$ cat config.mk
export PLATFORM = asap7
export DESIGN_NAME = sdram_frame_reader_flat
export DESIGN_NICKNAME = d
export VERILOG_FILES = /design/src/rtl/sdram_frame_reader_if.sv /design/src/rtl/sdram_frame_reader.sv /design/src/flat_wrapper.sv
export SDC_FILE = /design/constraint.sdc
export NUM_CORES = 1
export LEC_CHECK = 0
export BUFFER_PORTS_ARGS = -buffer_cell BUFx2_ASAP7_75t_R
export CAP_MARGIN = 20
export CORE_UTILIZATION = 44
export CORNER = BC
export DETAILED_ROUTE_END_ITERATION = 8
export HOLD_SLACK_MARGIN = 5.0
export PLACE_DENSITY = 0.77
export SYNTH_ARGS = -nofsm -noshare
export SYNTH_HDL_FRONTEND = slang
export SYNTH_SLANG_ARGS = --single-unit
$ cat constraint.sdc
# times in ps, capacitances in fF
create_clock -name clk -period 205 [get_ports clk]
set_clock_uncertainty 15 [all_clocks]
set_input_delay 30.75 -clock clk [delete_from_list [all_inputs] [get_ports clk]]
set_output_delay 30.75 -clock clk [all_outputs]
set_load 2 [all_outputs]
$ cat src/rtl/sdram_frame_reader_if.sv
// sdram_frame_reader_if: controller, FIFO and control signals of the SDRAM frame reader.
// buffer_select exists only when SDRAM_FRAME_READER_DOUBLE_BUFFER_EN is defined.
interface sdram_frame_reader_if #(
  parameter int ADDR_WIDTH         = 22,
  parameter int DATA_WIDTH         = 16,
  parameter int FIFO_POINTER_WIDTH = 5
);
  logic                          enable;
  logic [1:0]                    command;
  logic [ADDR_WIDTH-1:0]         data_address;
  logic [DATA_WIDTH-1:0]         data_read;
  logic                          data_read_valid;
  logic [FIFO_POINTER_WIDTH-1:0] fifo_used;
  logic [DATA_WIDTH-1:0]         fifo_data;
  logic                          fifo_data_enable;
  logic                          first_data_ready;
  logic                          frame_start;
`ifdef SDRAM_FRAME_READER_DOUBLE_BUFFER_EN
  logic                          buffer_select;
`endif
  modport master (
    input  enable, data_read, data_read_valid, fifo_used,
`ifdef SDRAM_FRAME_READER_DOUBLE_BUFFER_EN
    input  buffer_select,
`endif
    output command, data_address, fifo_data, fifo_data_enable, first_data_ready, frame_start
  );
  modport slave (
    output enable, data_read, data_read_valid, fifo_used,
`ifdef SDRAM_FRAME_READER_DOUBLE_BUFFER_EN
    output buffer_select,
`endif
    input  command, data_address, fifo_data, fifo_data_enable, first_data_ready, frame_start
  );
endinterface

$ cat src/rtl/sdram_frame_reader.sv
// sdram_frame_reader: streams a linear framebuffer from SDRAM into the pixel FIFO in fixed bursts.
// SDRAM_FRAME_READER_DOUBLE_BUFFER_EN adds buffer_select to pick the frame base at reset and each wrap.
module sdram_frame_reader #(
  parameter int ADDR_WIDTH         = 22,
  parameter int DATA_WIDTH         = 16,
  parameter int BURST_LENGTH       = 8,
  parameter int FRAME_WORDS        = 307200,
  parameter int BASE_ADDRESS       = 0,
  parameter int FIFO_POINTER_WIDTH = 5,
  parameter int FIFO_HIGH_WATER    = 24
) (
  input logic clk,
  input logic reset,
  sdram_frame_reader_if.master bus
);
  localparam int CW = BURST_LENGTH > 1 ? $clog2(BURST_LENGTH) : 1;
  localparam logic [ADDR_WIDTH-1:0] BASE = ADDR_WIDTH'(BASE_ADDRESS);
  localparam logic [ADDR_WIDTH-1:0] FW = ADDR_WIDTH'(FRAME_WORDS);
  localparam logic [31:0] THRESH = 32'(FIFO_HIGH_WATER - BURST_LENGTH);
  if (FRAME_WORDS % BURST_LENGTH != 0) begin : g_bad_frame
    $error("FRAME_WORDS must be a multiple of BURST_LENGTH");
  end
  typedef enum logic {IDLE, BURST} state_t;
  state_t state_q, state_d;
  logic [CW-1:0] cnt_q, cnt_d;
  logic [ADDR_WIDTH-1:0] addr_q, addr_d, base_q, base_d, sel_base, last_addr;
  logic fs_q, fs_d, rdy_q, rdy_d;
  logic push, wrap, issue, done;
  logic [DATA_WIDTH-1:0] data_w;
`ifdef SDRAM_FRAME_READER_DOUBLE_BUFFER_EN
  assign sel_base = bus.buffer_select ? BASE + FW : BASE;
`else
  assign sel_base = BASE;
`endif
  assign last_addr = base_q + FW - ADDR_WIDTH'(1);
  assign push = state_q == BURST && bus.data_read_valid;
  assign wrap = addr_q == last_addr;
  assign issue = bus.enable && {{(32-FIFO_POINTER_WIDTH){1'b0}}, bus.fifo_used} <= THRESH;
  assign done = push && cnt_q == '0;
  always_comb begin
    state_d = state_q == IDLE ? (issue ? BURST : IDLE) : (done ? IDLE : BURST);
    cnt_d = state_q == IDLE ? CW'(BURST_LENGTH - 1) : (push ? cnt_q - CW'(1) : cnt_q);
    addr_d = push ? (wrap ? sel_base : addr_q + ADDR_WIDTH'(1)) : addr_q;
    base_d = push && wrap ? sel_base : base_q;
    fs_d = push && wrap;
    rdy_d = rdy_q | done;
  end
  always_ff @(posedge clk) begin
    if (reset) begin
      state_q <= IDLE;
      cnt_q <= '0;
      addr_q <= sel_base;
      base_q <= sel_base;
      fs_q <= 1'b0;
      rdy_q <= 1'b0;
    end else begin
      state_q <= state_d;
      cnt_q <= cnt_d;
      addr_q <= addr_d;
      base_q <= base_d;
      fs_q <= fs_d;
      rdy_q <= rdy_d;
    end
  end
  // command is a decode of the registered state, so it rises one cycle after issue
  assign bus.command = state_q == BURST ? 2'd2 : 2'd0;
  assign bus.data_address = addr_q;
  assign data_w = bus.data_read;
  assign bus.fifo_data = data_w;
  assign bus.fifo_data_enable = push;
  assign bus.first_data_ready = rdy_q;
  assign bus.frame_start = fs_q;
endmodule
$ cat src/flat_wrapper.sv
// flat-port wrapper written by rule: the top's interface ports become plain ports
module sdram_frame_reader_flat 
#(
  parameter int ADDR_WIDTH         = 22,
  parameter int DATA_WIDTH         = 16,
  parameter int BURST_LENGTH       = 8,
  parameter int FRAME_WORDS        = 307200,
  parameter int BASE_ADDRESS       = 0,
  parameter int FIFO_POINTER_WIDTH = 5,
  parameter int FIFO_HIGH_WATER    = 24
)
  (clk, reset, bus_enable, bus_data_read, bus_data_read_valid, bus_fifo_used, bus_command, bus_data_address, bus_fifo_data, bus_fifo_data_enable, bus_first_data_ready, bus_frame_start);
  sdram_frame_reader_if #(.ADDR_WIDTH(ADDR_WIDTH), .DATA_WIDTH(DATA_WIDTH), .FIFO_POINTER_WIDTH(FIFO_POINTER_WIDTH)) bus_i ();
  input logic clk;
  input logic reset;
  input wire logic [$bits(bus_i.enable)-1:0] bus_enable;
  input wire logic [$bits(bus_i.data_read)-1:0] bus_data_read;
  input wire logic [$bits(bus_i.data_read_valid)-1:0] bus_data_read_valid;
  input wire logic [$bits(bus_i.fifo_used)-1:0] bus_fifo_used;
  output wire logic [$bits(bus_i.command)-1:0] bus_command;
  output wire logic [$bits(bus_i.data_address)-1:0] bus_data_address;
  output wire logic [$bits(bus_i.fifo_data)-1:0] bus_fifo_data;
  output wire logic [$bits(bus_i.fifo_data_enable)-1:0] bus_fifo_data_enable;
  output wire logic [$bits(bus_i.first_data_ready)-1:0] bus_first_data_ready;
  output wire logic [$bits(bus_i.frame_start)-1:0] bus_frame_start;
  assign bus_i.enable = bus_enable;
  assign bus_i.data_read = bus_data_read;
  assign bus_i.data_read_valid = bus_data_read_valid;
  assign bus_i.fifo_used = bus_fifo_used;
  assign bus_command = bus_i.command;
  assign bus_data_address = bus_i.data_address;
  assign bus_fifo_data = bus_i.fifo_data;
  assign bus_fifo_data_enable = bus_i.fifo_data_enable;
  assign bus_first_data_ready = bus_i.first_data_ready;
  assign bus_frame_start = bus_i.frame_start;
  sdram_frame_reader #(.ADDR_WIDTH(ADDR_WIDTH), .DATA_WIDTH(DATA_WIDTH), .BURST_LENGTH(BURST_LENGTH), .FRAME_WORDS(FRAME_WORDS), .BASE_ADDRESS(BASE_ADDRESS), .FIFO_POINTER_WIDTH(FIFO_POINTER_WIDTH), .FIFO_HIGH_WATER(FIFO_HIGH_WATER)) u_core (.clk(clk), .reset(reset), .bus(bus_i));
endmodule
# Word-level counts from Yosys, hierarchy flattened
# Cells that the tools add are included.
# W data, S select, Z words.
# classes
n_addsub	2
order_cmp	1
n_eq_ne	2
n_mux	7
bitwise_logic	1
n_reduce_logical	5
# op_table
op	n
$add A22 B1 Y22 const B	1
$eq A22 B19 Y1 const B	1
$mux W22	1
$mux W3	2
$le A5 B5 Y1 const B	1
$logic_and A1 B1 Y1	4
$logic_not A3 Y1	1
$mux W1	3
$sub A3 B1 Y3 const B	1
$mux W2	1
$ne A2 B2 Y1 const B	1
$or A1 B1 Y1	1
# totals
regBits	28
input_bits	25
out_inout_bits	43
word_cells	23

# Logic depth before layout (Yosys ltp)
# Gate-level depths: netlist of the first run.
# logic_depth
word_depth	4
ltp_mapped	6
ltp_nobuf	5

# Least setup slack after synthesis of the first run
# OpenSTA, ideal clock, no wires.
# synth_path
path_type	flip-flop to flip-flop
from	reg u_core.state_q
to	reg u_core.addr_q[7] (netlist: u_core.bus.data_address[7])
setup_time_ps	15.2
t_arrival_ps	178.8
t_required_ps	174.8
path_slack_ps	-4.0
stages_incl_launch_ff	6
n_path_buf	1
period_less_slack_ps	209.0
cell_sequence	DFFHQNx1 -> OR5x2 -> BUFx6f -> OR5x1 -> NAND2x1 -> AND3x2
# synth_via
elab_chain_cells	1
# synth_lines
item	line_no	text
start, declared	sdram_frame_reader.sv:24	state_t state_q, state_d;
start signal, assigned	sdram_frame_reader.sv:57	state_q <= state_d;
$logic_and A1 B1 Y1	sdram_frame_reader.sv:36	assign push = state_q == BURST && bus.data_read_valid;
end signal, assigned	sdram_frame_reader.sv:52	addr_q <= sel_base;
end signal, assigned	sdram_frame_reader.sv:59	addr_q <= addr_d;
end, declared	sdram_frame_reader.sv:26	logic [ADDR_WIDTH-1:0] addr_q, addr_d, base_q, base_d, sel_base, last_addr;
# Every way passes these cells.
# A chain may end at the register's enable or synchronous reset.

# Worst setup path in the final report of the first run
# layout_path
from	reg u_core.addr_q[14] (netlist: u_core.bus.data_address[14])
to	reg u_core.addr_q[20] (netlist: u_core.bus.data_address[20])
# layout_via
elab_chain_cells	2
word_cells_on_any_way	3
cone_classes	1 x add/sub; 1 x eq/ne; 1 x mux
# layout_lines
item	line_no	text
$add A22 B1 Y22 or $eq A22 B19 Y1 (tied branches)	sdram_frame_reader.sv:43, sdram_frame_reader.sv:37	
$mux W22 *	sdram_frame_reader.sv:43	addr_d = push ? (wrap ? sel_base : addr_q + ADDR_WIDTH'(1)) : addr_q;
# Mark *: on every way between the ends. The rest lies on a longest branch, timed or not.

==> results of run 1 <==
## layer usage
layer | global-route usage | up-vias | wire length [um]
M5 | 0.0220 | 6 | 21
M1 | - | 635 | -
M3 | 0.114 | 84 | 175
M4 | 0.0226 | 45 | 40
M7 | 0 | - | 0
M6 | 0.00256 | 0 | 0
M2 | 0.126 | 760 | 139
## state kept, by name, indices dropped and copies added, names as in the netlist
register                     count
u_core.bus.data_address         22
u_core.bus.first_data_ready      1
u_core.bus.frame_start           1
u_core.cnt_q                     3
u_core.state_q                   1
## kinds of logic after synthesis
| kind of cell | Yosys count | synth area share |
|---|---|---|
| xor+xnor | 11 | 0.0859 |
| compound gates | 14 | 0.0742 |
| other cells | 1 | 0.00208 |
| buf+inv | 52 | 0.144 |
| simple gates | 68 | 0.306 |
| flops | 28 | 0.388 |
## stage by stage
stage               std cells  TNS, ps   util  power (mW)  hold WS, ps
detailed placement        256    -4.06  0.542       0.246         28.1
finish                    264        0  0.556       0.334         9.83
global route              264        0  0.556       0.342         9.73
CTS                       263        0  0.554       0.334         9.74
floorplan                 174        0      -       0.248         12.4
global placement          256    -2.50  0.542       0.246         28.5
## path summary, 6_finish.rpt
| kind | startpoint | cells after the start | slack, ps | end |
|---|---|---|---|---|
| hold / removal | bus_fifo_used[4] | 4 | 10 | u_core.state_q$_SDFF_PP0_ |
| hold reg to reg | u_core.bus.first_data_ready$_SDFF_PP0_ | 2 | 33 | u_core.bus.first_data_ready$_SDFF_PP0_ |
| setup reg to reg | u_core.bus.data_address[14]$_SDFFE_PP0P_ | 5 | 4 | u_core.bus.data_address[20]$_SDFFE_PP0P_ |
| setup / recovery | u_core.bus.data_address[14]$_SDFFE_PP0P_ | 5 | 4 | u_core.bus.data_address[20]$_SDFFE_PP0P_ |
## area by class of cell
cell class,count,area share
inverter,29,0.0498
sequential,28,0.318
timing repair buffer,58,0.176
multi-input combinational,94,0.385
tap,50,0.0566
tie,1,0.00170
clock buffer,4,0.0130
## cell usage in the layout, fill, tap and decap left out
cell type and count:
BUFx2_ASAP7_75t_R 40, INVx1_ASAP7_75t_R 28, DFFHQNx1_ASAP7_75t_R 27, BUFx3_ASAP7_75t_R 21
OR4x1_ASAP7_75t_R 13, AND3x1_ASAP7_75t_R 13, OR3x1_ASAP7_75t_R 11, AND2x2_ASAP7_75t_R 10
XNOR2x2_ASAP7_75t_R 8, NAND2x1_ASAP7_75t_R 7, OR5x1_ASAP7_75t_R 6, OAI21x1_ASAP7_75t_R 6
OA21x2_ASAP7_75t_R 5, OR2x2_ASAP7_75t_R 3, XNOR2x1_ASAP7_75t_R 3, AO21x1_ASAP7_75t_R 2
AND3x2_ASAP7_75t_R 2, INVx2_ASAP7_75t_R 1, OR5x2_ASAP7_75t_R 1, AND4x1_ASAP7_75t_R 1
AOI211x1_ASAP7_75t_R 1, OR3x2_ASAP7_75t_R 1, OR3x4_ASAP7_75t_R 1, TIELOx1_ASAP7_75t_R 1
BUFx4f_ASAP7_75t_R 1, DFFHQNx2_ASAP7_75t_R 1
## worst max-delay path: stages, from the launching register on
cell                  delay [ps]
DFFHQNx1_ASAP7_75t_R          49
OR3x1_ASAP7_75t_R             26
OR5x1_ASAP7_75t_R             33
OR4x1_ASAP7_75t_R             35
XNOR2x2_ASAP7_75t_R           23
AND2x2_ASAP7_75t_R            14
## power by group through the flow
| stage | Sequential [mW] | Clock (mW) | Combinational [mW] |
|---|---|---|---|
| floorplan | 0.219 | 0 | 0.0289 |
| global placement | 0.219 | 0 | 0.0275 |
| detailed placement | 0.219 | 0 | 0.0277 |
| CTS | 0.211 | 0.0937 | 0.0292 |
| global route | 0.212 | 0.0993 | 0.0307 |
| finish | 0.211 | 0.0935 | 0.0293 |
## repair_timing
item,4_1_cts,5_1_grt
hold buffers,3,0
setup buffers,0,0
endpoints found under the setup margin,0,2
resized for setup,0,0
hold endpoints to repair,2,0
==> results.md, run 1 <==
- Drc violations: 0
- Vias per std cell: approximately 5.8
- Largest net degree at the start of global routing: 16
- Largest fanout on the critical path: 4
- Total setup violations reported at the end of the flow: 0
- Unrepaired setup endpoints after global routing: false
- Total nets after synthesis: 199
- Die boundary width: 8.91 um
- Synth cell count leaders: DFFHQNx1_ASAP7_75t_R, INVx1_ASAP7_75t_R, BUFx2_ASAP7_75t_R, AND3x1_ASAP7_75t_R, OR4x1_ASAP7_75t_R
- Count of vias placed by the detailed router: ~1500
- Req. time, crit path: around 220 ps
- FF+latch count, synth: 28
- Initial core utilization: 0.454
- Number of placement rows: 25
- Cell type with the highest aggregate area in the netlist: DFFHQNx1_ASAP7_75t_R
- Placement Setup Slack: -3.18 ps
- Wire length per cell: around 1.4 um
- Layout cell share with drive strength beyond 1: 0.444
- Post-route fraction of the period consumed by the critical path: 0.979
- Total of max-cap violations: 0
- Portion of total power attributed to the clock network: 0.280
- Total wire length after detailed routing: 376 um
- Portion of the post-synthesis area used by sequential elements: 0.388
- Total area of sequential cells: a little over 8 um2
- Warning count from the yosys run: 1
- Final cell area excluding filler cells: 25.7 um2
- Unique masters post-synth: 24
- Top post-synthesis cells by area: DFFHQNx1_ASAP7_75t_R, BUFx2_ASAP7_75t_R, OR4x1_ASAP7_75t_R, XNOR2x2_ASAP7_75t_R, INVx1_ASAP7_75t_R
- Area added between synthesis and finish: 22.4%
- Global placement routability congestion: ~0.5
- Main synth FF type: DFFHQNx1_ASAP7_75t_R
- Fill cell instance count of the final layout: 261
- Category of the worst setup path launch point: register
- Static leakage: 17.6 nW
- Clk buf depth: 2
- Internal Power: around 260 uW
- Global-route wire length before repair: roughly 610 um
- Via count of the first global-routing pass: 1475
- Power density of the placed cells: between 10000 and 15000 mW/mm2
- Max-slew headroom at the worst pin: 0.760
- Post-Syn Area per Cell: about 0.12 um2
- Transition time at the pin with the least slew margin: approximately 77 ps
- Peak VDD IR: ~0.0032 V
- Final Worst Setup Slack: ~4.3 ps
- Count of final max-slew check failures: 0
- Tightest Hold Check Type: in -> reg
- Number of antenna diodes: 0
- Sum of net half-perimeters after detailed placement: 284 um
- Clock root buffer: BUFx2_ASAP7_75t_R
- Worst-Skew Late Latency: 38 ps
- 1st-iter DRT viols: 19
- Total Routing Usage GR: 0.0588
- Async SR Flop Fraction: 0
- Crit Path Class: reg -> reg
- Final min period: about 200 ps
- Worst endpoint data arrival time: 219 ps
- Number of port buffers: 34
- Type of destination of the critical path: register
- Die H: roughly 8.9 um
- Antenna viol nets, final: 0
- Top cell type's share of synthesized area: 0.388
- Core area: 46.3 um2
- Maximum level of the CTS H-tree: 1
- Area used by multi-input combinational logic: roughly 10 um2
- Post-Syn Instances: about 170
- Net switching power figure: 77.2 uW
- Count of pins on the block boundary: between 60 and 70
- Remaining global-route overflow: 0
- Placed cell areas: 25.1 um2
- Comb power frac: 0.088
- Fin nets: 240
- Die ar.: around 79 um2
- Post-Synthesis Cell Area: between 20 and 25 um2
- CTS tree: done
- Number of iterations in the first detailed-routing pass: 3
- Switching Share: 0.231
- Number of buffers inserted during clock tree synthesis: 3
- Part of the power in registers: 0.632
- Final hold violation count: 0
- CTS clk-pin slew, worst paths: 34 ps
- Clock sinks: 28
- Achievable frequency: between 4 and 5 GHz
- Outcome: finished, final reports clean
No activity file was read; power rests on OpenSTA's default activity.
==> run 2, diff against run 1 <==
Settings changed: CELL_PAD_IN_SITES_DETAIL_PLACEMENT set to 1, CELL_PAD_IN_SITES_GLOBAL_PLACEMENT set to 2, CORE_UTILIZATION 44 to 26, PLACE_DENSITY 0.77 to unset, PLACE_DENSITY_LB_ADDON set to 0.1.
==> results.md, run 2 (same netlist as run 1, synthesis figures left out) <==
- Portion of total power attributed to the clock network: 0.278 (-0.002)
- Layout cell share with drive strength beyond 1: 0.473 (+0.0290)
- Total of max-cap violations: 0 (unchanged)
- Peak VDD IR: 0.00258 V (-18%)
- Number of placed cells counting well taps: 278 (+8.6%)
- Crit path cell chain: OR4x1, OR2x2, OR4x1, XNOR2x2, AND2x2
- Worst endpoint data arrival time: 220 ps (about the same)
- Max-slew headroom at the worst pin: 0.861 (+0.100)
- Number of placement rows: 33 (+32%)
- Switching Share: 0.248 (+0.0165)
- Final cell count without fillers: 288 (+9.1%)
- Total wire length after detailed routing: 499 um (+33%)
- Flip-flop count of the largest register, all copies and words added: 22 (unchanged)
- Tightest Hold Check Type: in -> reg
- Number of antenna diodes: 0 (unchanged)
- Crit Path Class: reg -> reg
- Final cell area excluding filler cells: 27.0 um2 (+4.9%)
- Final hold violation count: 0 (unchanged)
- Number of buffers inserted during clock tree synthesis: 3 (unchanged)
- Internal Power: 253 uW (-1.4%)
- Req. time, crit path: 223 ps (about the same)
- Placement Setup Slack: -8.57 ps (-5.38 ps)
- Vias per std cell: 5.48 (-5.5%)
- Category of the worst setup path launch point: register
- Clock root buffer: BUFx2_ASAP7_75t_R
- Part of the power in registers: 0.628 (-0.004)
- Static leakage: 19.1 nW (+8.2%)
- Maximum level of the CTS H-tree: 1 (unchanged)
- Number of iterations in the first detailed-routing pass: 3 (unchanged)
- Power density of the placed cells: 12400 mW/mm2 (-4.0%)
- Worst-Skew Late Latency: 40 ps (+2 ps)
- Fin nets: 248 (+3.3%)
- Outcome: finished, final reports clean
- Die boundary width: 11.0 um (+23%)
- 1st-iter DRT viols: 24 (+5)
- Unrepaired setup endpoints after global routing: true
- Largest net degree at the start of global routing: 16 (unchanged)
- Number of port buffers: 34 (unchanged)
- Post-route fraction of the period consumed by the critical path: 0.984 (+0.00473)
- Global placement routability congestion: 0.530 (+6.5%)
- Count of pins on the block boundary: 68 (unchanged)
- Area added between synthesis and finish: 28.4%
- Antenna viol nets, final: 0 (unchanged)
- Comb power frac: 0.094 (+0.006)
- Count of vias placed by the detailed router: 1578 (+3.1%)
- Initial core utilization: 0.263 (-0.191)
- Die ar.: 121 um2 (+52%)
- Die H: 11.0 um (+23%)
- Type of destination of the critical path: register
- Final min period: 202 ps (+0.969 ps)
- Global-route wire length before repair: 803 um (+32%)
- CTS clk-pin slew, worst paths: 38 ps (+4 ps)
- Transition time at the pin with the least slew margin: 44.5 ps (-32.2 ps)
- Power after layout: 336 uW (+0.73%)
- Wire length per cell: 1.73 um (+22%)
- Total setup violations reported at the end of the flow: 0 (unchanged)
- Final Worst Setup Slack: 3.34 ps (-0.969 ps)
- Net switching power figure: 83.3 uW (+7.9%)
- Core area: 79.9 um2 (+73%)
- Count of final max-slew check failures: 0 (unchanged)
- Clk buf depth: 2 (unchanged)
- Via count of the first global-routing pass: 1732 (+17%)
- Commonest cells after routing, fill and taps aside: BUFx2_ASAP7_75t_R, INVx1_ASAP7_75t_R, BUFx3_ASAP7_75t_R
- Clock sinks: 28 (unchanged)
- Cell type with the highest occurrence count on the critical path: OR4x1_ASAP7_75t_R
- Most common cell after layout, fill and taps aside: BUFx2_ASAP7_75t_R
- Achievable frequency: 4.96 GHz (-0.48%)
- Cell type of the slowest stage on the worst timing path: DFFHQNx1_ASAP7_75t_R
- Placed cell areas: 26.1 um2 (+4.0%)
- Total Routing Usage GR: 0.0516 (-0.00717)
- Largest fanout on the critical path: 5 (+1)
- Sum of net half-perimeters after detailed placement: 383 um (+35%)
- Remaining global-route overflow: 0 (unchanged)
- Drc violations: 0 (unchanged)
- Max incr delay on CP: 44 ps (-4 ps)
- CTS tree: done
## run 2: area by class of cell
| cell class | count | area (um2) |
|---|---|---|
| repair buffers | 66 | 5.35 |
| fillers | 510 | 52.9 |
| tie cells | 1 | 0.0437 |
| inverters | 29 | 1.28 |
| flip-flops and latches | 28 | 8.19 |
| well taps | 66 | 1.92 |
| clock buffers | 4 | 0.292 |
| multi-input cells | 94 | 9.93 |
## run 2: worst paths after layout
| check | startpoint | end | slack, ps | depth (start not counted) |
|---|---|---|---|---|
| setup / recovery | u_core.bus.data_address[4]$_SDFFE_PP0P_ | u_core.bus.data_address[20]$_SDFFE_PP0P_ | 3 | 5 |
| hold / removal | bus_fifo_used[4] | u_core.state_q$_SDFF_PP0_ | 7 | 4 |
| setup reg to reg | u_core.bus.data_address[4]$_SDFFE_PP0P_ | u_core.bus.data_address[20]$_SDFFE_PP0P_ | 3 | 5 |
| hold reg to reg | u_core.bus.first_data_ready$_SDFF_PP0_ | u_core.bus.first_data_ready$_SDFF_PP0_ | 33 | 2 |
## run 2: power groups by stage
stage	sequential (mW)	clock, mW	combinational, mW
CTS	0.211	0.0950	0.0312
floorplan	0.219	0	0.0289
global placement	0.218	0	0.0293
finish	0.211	0.0936	0.0316
global route	0.211	0.101	0.0333
detailed placement	0.218	0	0.0293
## run 2: per-layer routing
layer	vias up	wire [um]	GRT usage
M7	-	0	0
M6	0	2	0.00316
M5	10	30	0.0234
M4	49	36	0.0182
M3	65	217	0.0975
M2	802	213	0.112
M1	652	-	-
## run 2: critical path, delay by kind of cell (launching register included)
family / cells / cell delay (ps)
flops: 1 / 44
simple gates: 4 / 111
xor+xnor: 1 / 24
## run 2: repair_timing
action / in CTS / in global routing
gates resized for setup: 0 / 4
pin swaps: 1 / 7
endpoints found under the setup margin: 2 / 11
hold buffers: 3 / 0
setup buffers: 1 / 1
cloned: 1 / 0
endpoints found under the hold margin: 2 / 0
## run 2: per-stage QoR
stage	util	TNS (ps)	hold slack, ps
2_1_floorplan	-	0	12.4
3_3_place_gp	0.326	-43.3	29.7
3_5_place_dp	0.326	-63.9	29.4
4_1_cts	0.335	0	6.87
5_1_grt	0.338	-3.42	7.38
6_report	0.338	0	7.00
==> run 3, diff against run 2 <==
Settings changed: CORE_UTILIZATION 26 to 29, CTS_CLUSTER_SIZE set to 10, PLACE_DENSITY set to 0.8, PLACE_DENSITY_LB_ADDON 0.1 to unset.
Clock period 205 ps to 210 ps, I/O delays scaled along.
==> results.md, run 3 (same netlist as run 1, synthesis figures left out) <==
- Outcome: finished, final reports clean
- Most common cell after layout, fill and taps aside: BUFx2_ASAP7_75t_R
- Remaining global-route overflow: 0 (unchanged)
- Worst endpoint data arrival time: 220 ps (about the same)
- Unrepaired setup endpoints after global routing: false
- Fin nets: 237 (-4.4%)
- Antenna viol nets, final: 0 (unchanged)
- Final min period: 202 ps (-0.0426 ps)
- Crit Path Class: reg -> reg
- Routed length on M2: 172 um (-19%)
- Die ar.: 111 um2 (-8.5%)
- Power density of the placed cells: 12600 mW/mm2 (+1.6%)
- Worst-Skew Late Latency: 39 ps (-2 ps)
- Maximum level of the CTS H-tree: 1 (unchanged)
- Final hold violation count: 0 (unchanged)
- Fill cell instance count of the final layout: 473 (-7.3%)
- CTS clk-pin slew, worst paths: 35 ps (-2 ps)
- Layout cell share with drive strength beyond 1: 0.436 (-0.0370)
- Area added between synthesis and finish: 22.9%
- Detail Route M4 WL: 25 um (-31%)
- Placement Setup Slack: -4.72 ps (+3.85 ps)
- Total Routing Usage GR: 0.0450 (-0.00665)
- Wire length per cell: 1.48 um (-14%)
- Total of max-cap violations: 0 (unchanged)
- Total setup violations reported at the end of the flow: 0 (unchanged)
- Core area: 71.0 um2 (-11%)
- Global-route wire length before repair: 656 um (-18%)
- Die boundary width: 10.5 um (-4.3%)
- Area used by multi-input combinational logic: 9.80 um2 (-1.3%)
- Flip-flop count of the largest register, all copies and words added: 22 (unchanged)
- Post-CTS setup repair buffer count: 0 (-1)
- Largest net degree at the start of global routing: 17 (+1)
- M3 wirelength from detailed routing: 187 um (-14%)
- Placed cell areas: 25.3 um2 (-3.0%)
- Post-route fraction of the period consumed by the critical path: 0.960 (-0.0236)
- Req. time, crit path: 229 ps (+6 ps)
- Largest fanout on the critical path: 4 (-1)
- Number of placement rows: 31 (-6.1%)
- Via count of the first global-routing pass: 1539 (-11%)
- Final Worst Setup Slack: 8.38 ps (+5.04 ps)
- Max-slew headroom at the worst pin: 0.760 (-0.101)
- Tightest Hold Check Type: in -> reg
- Achievable frequency: 4.96 GHz (about the same)
- Initial core utilization: 0.296 (+0.0331)
- Sum Neg Setup Slack: 0 ps (unchanged)
- Final cell area excluding filler cells: 25.9 um2 (-4.3%)
- Clock root buffer: BUFx2_ASAP7_75t_R
- Die H: 10.5 um (-4.3%)
- Global placement routability congestion: 0.509 (-4.0%)
- Total wire length after detailed routing: 405 um (-19%)
- Peak VDD IR: 0.00291 V (+13%)
- Count of final max-slew check failures: 0 (unchanged)
- Total area of sequential cells: 8.16 um2 (-0.36%)
- Drc violations: 0 (unchanged)
- Transition time at the pin with the least slew margin: 76.8 ps (+32.3 ps)
- Type of destination of the critical path: register
- Sum of net half-perimeters after detailed placement: 325 um (-15%)
- Vias per std cell: 5.71 (+4.3%)
- Number of antenna diodes: 0 (unchanged)
- Clk buf depth: 2 (unchanged)
- Number of port buffers: 34 (unchanged)
- Clock sinks: 28 (unchanged)
- Category of the worst setup path launch point: register
- Count of pins on the block boundary: 68 (unchanged)
- Commonest cells after routing, fill and taps aside: BUFx2_ASAP7_75t_R, INVx1_ASAP7_75t_R, DFFHQNx1_ASAP7_75t_R
- Count of vias placed by the detailed router: 1560 (-1.1%)
- Number of buffers inserted during clock tree synthesis: 3 (unchanged)
- Static leakage: 17.3 nW (-9.4%)
- Number of iterations in the first detailed-routing pass: 4 (+1)
- 1st-iter DRT viols: 41 (+71%)
- CTS tree: done
[run 3: through the flow]
step	instances	utilization	total power, mW	hold slack [ps]
final	273	0.364	0.327	10.7
after global placement	266	0.356	0.241	27.5
after global routing	273	0.364	0.334	11.0
after CTS	273	0.364	0.329	10.2
after detailed placement	266	0.356	0.241	27.9
after floorplan	174	-	0.242	11.8
[run 3: worst paths after layout]
| path | startpoint | to | slack [ps] | cells after the start |
|---|---|---|---|---|
| worst max-delay path | u_core.bus.data_address[14]$_SDFFE_PP0P_ | u_core.bus.data_address[20]$_SDFFE_PP0P_ | 8 | 5 |
| worst min-delay path | bus_fifo_used[4] | u_core.state_q$_SDFF_PP0_ | 11 | 4 |
| worst max register to register | u_core.bus.data_address[14]$_SDFFE_PP0P_ | u_core.bus.data_address[20]$_SDFFE_PP0P_ | 8 | 5 |
| worst min register to register | u_core.bus.first_data_ready$_SDFF_PP0_ | u_core.bus.first_data_ready$_SDFF_PP0_ | 33 | 2 |
[run 3: area by class of cell]
cell class,count,share of cell area
inverters,29,0.0496
flip-flops and latches,28,0.316
multi-input cells,93,0.379
clock buffers,4,0.0130
tie cells,1,0.00169
well taps,62,0.0699
repair buffers,56,0.171
[run 3: what timing repair did]
action | in CTS | in global routing
gates resized for setup | 0 | 0
hold buffers | 3 | 0
hold endpoints to repair | 2 | 0
[run 3: worst max-delay path, cell delays in order, from the launching register on]
cell and delay (ps):
DFFHQNx1_ASAP7_75t_R 49, OR3x1_ASAP7_75t_R 26, OR5x1_ASAP7_75t_R 34, OR4x1_ASAP7_75t_R 34, XNOR2x2_ASAP7_75t_R 24, AND2x2_ASAP7_75t_R 14
[run 3: report_power, final]
part           switching [mW]  internal (mW)  leakage (nW)
clock network          0.0613         0.0311         0.217
registers             0.00249          0.203          4.58
logic                  0.0121         0.0167          12.5
total                  0.0760          0.251          17.3
[run 3: metal layers]
layer,part of all wire,vias up,global-route usage
M6,0,0,0.00176
M7,0,-,0
M5,0.047,6,0.0153
M3,0.46,64,0.0882
M1,-,626,-
M4,0.062,50,0.0154
M2,0.42,814,0.0990
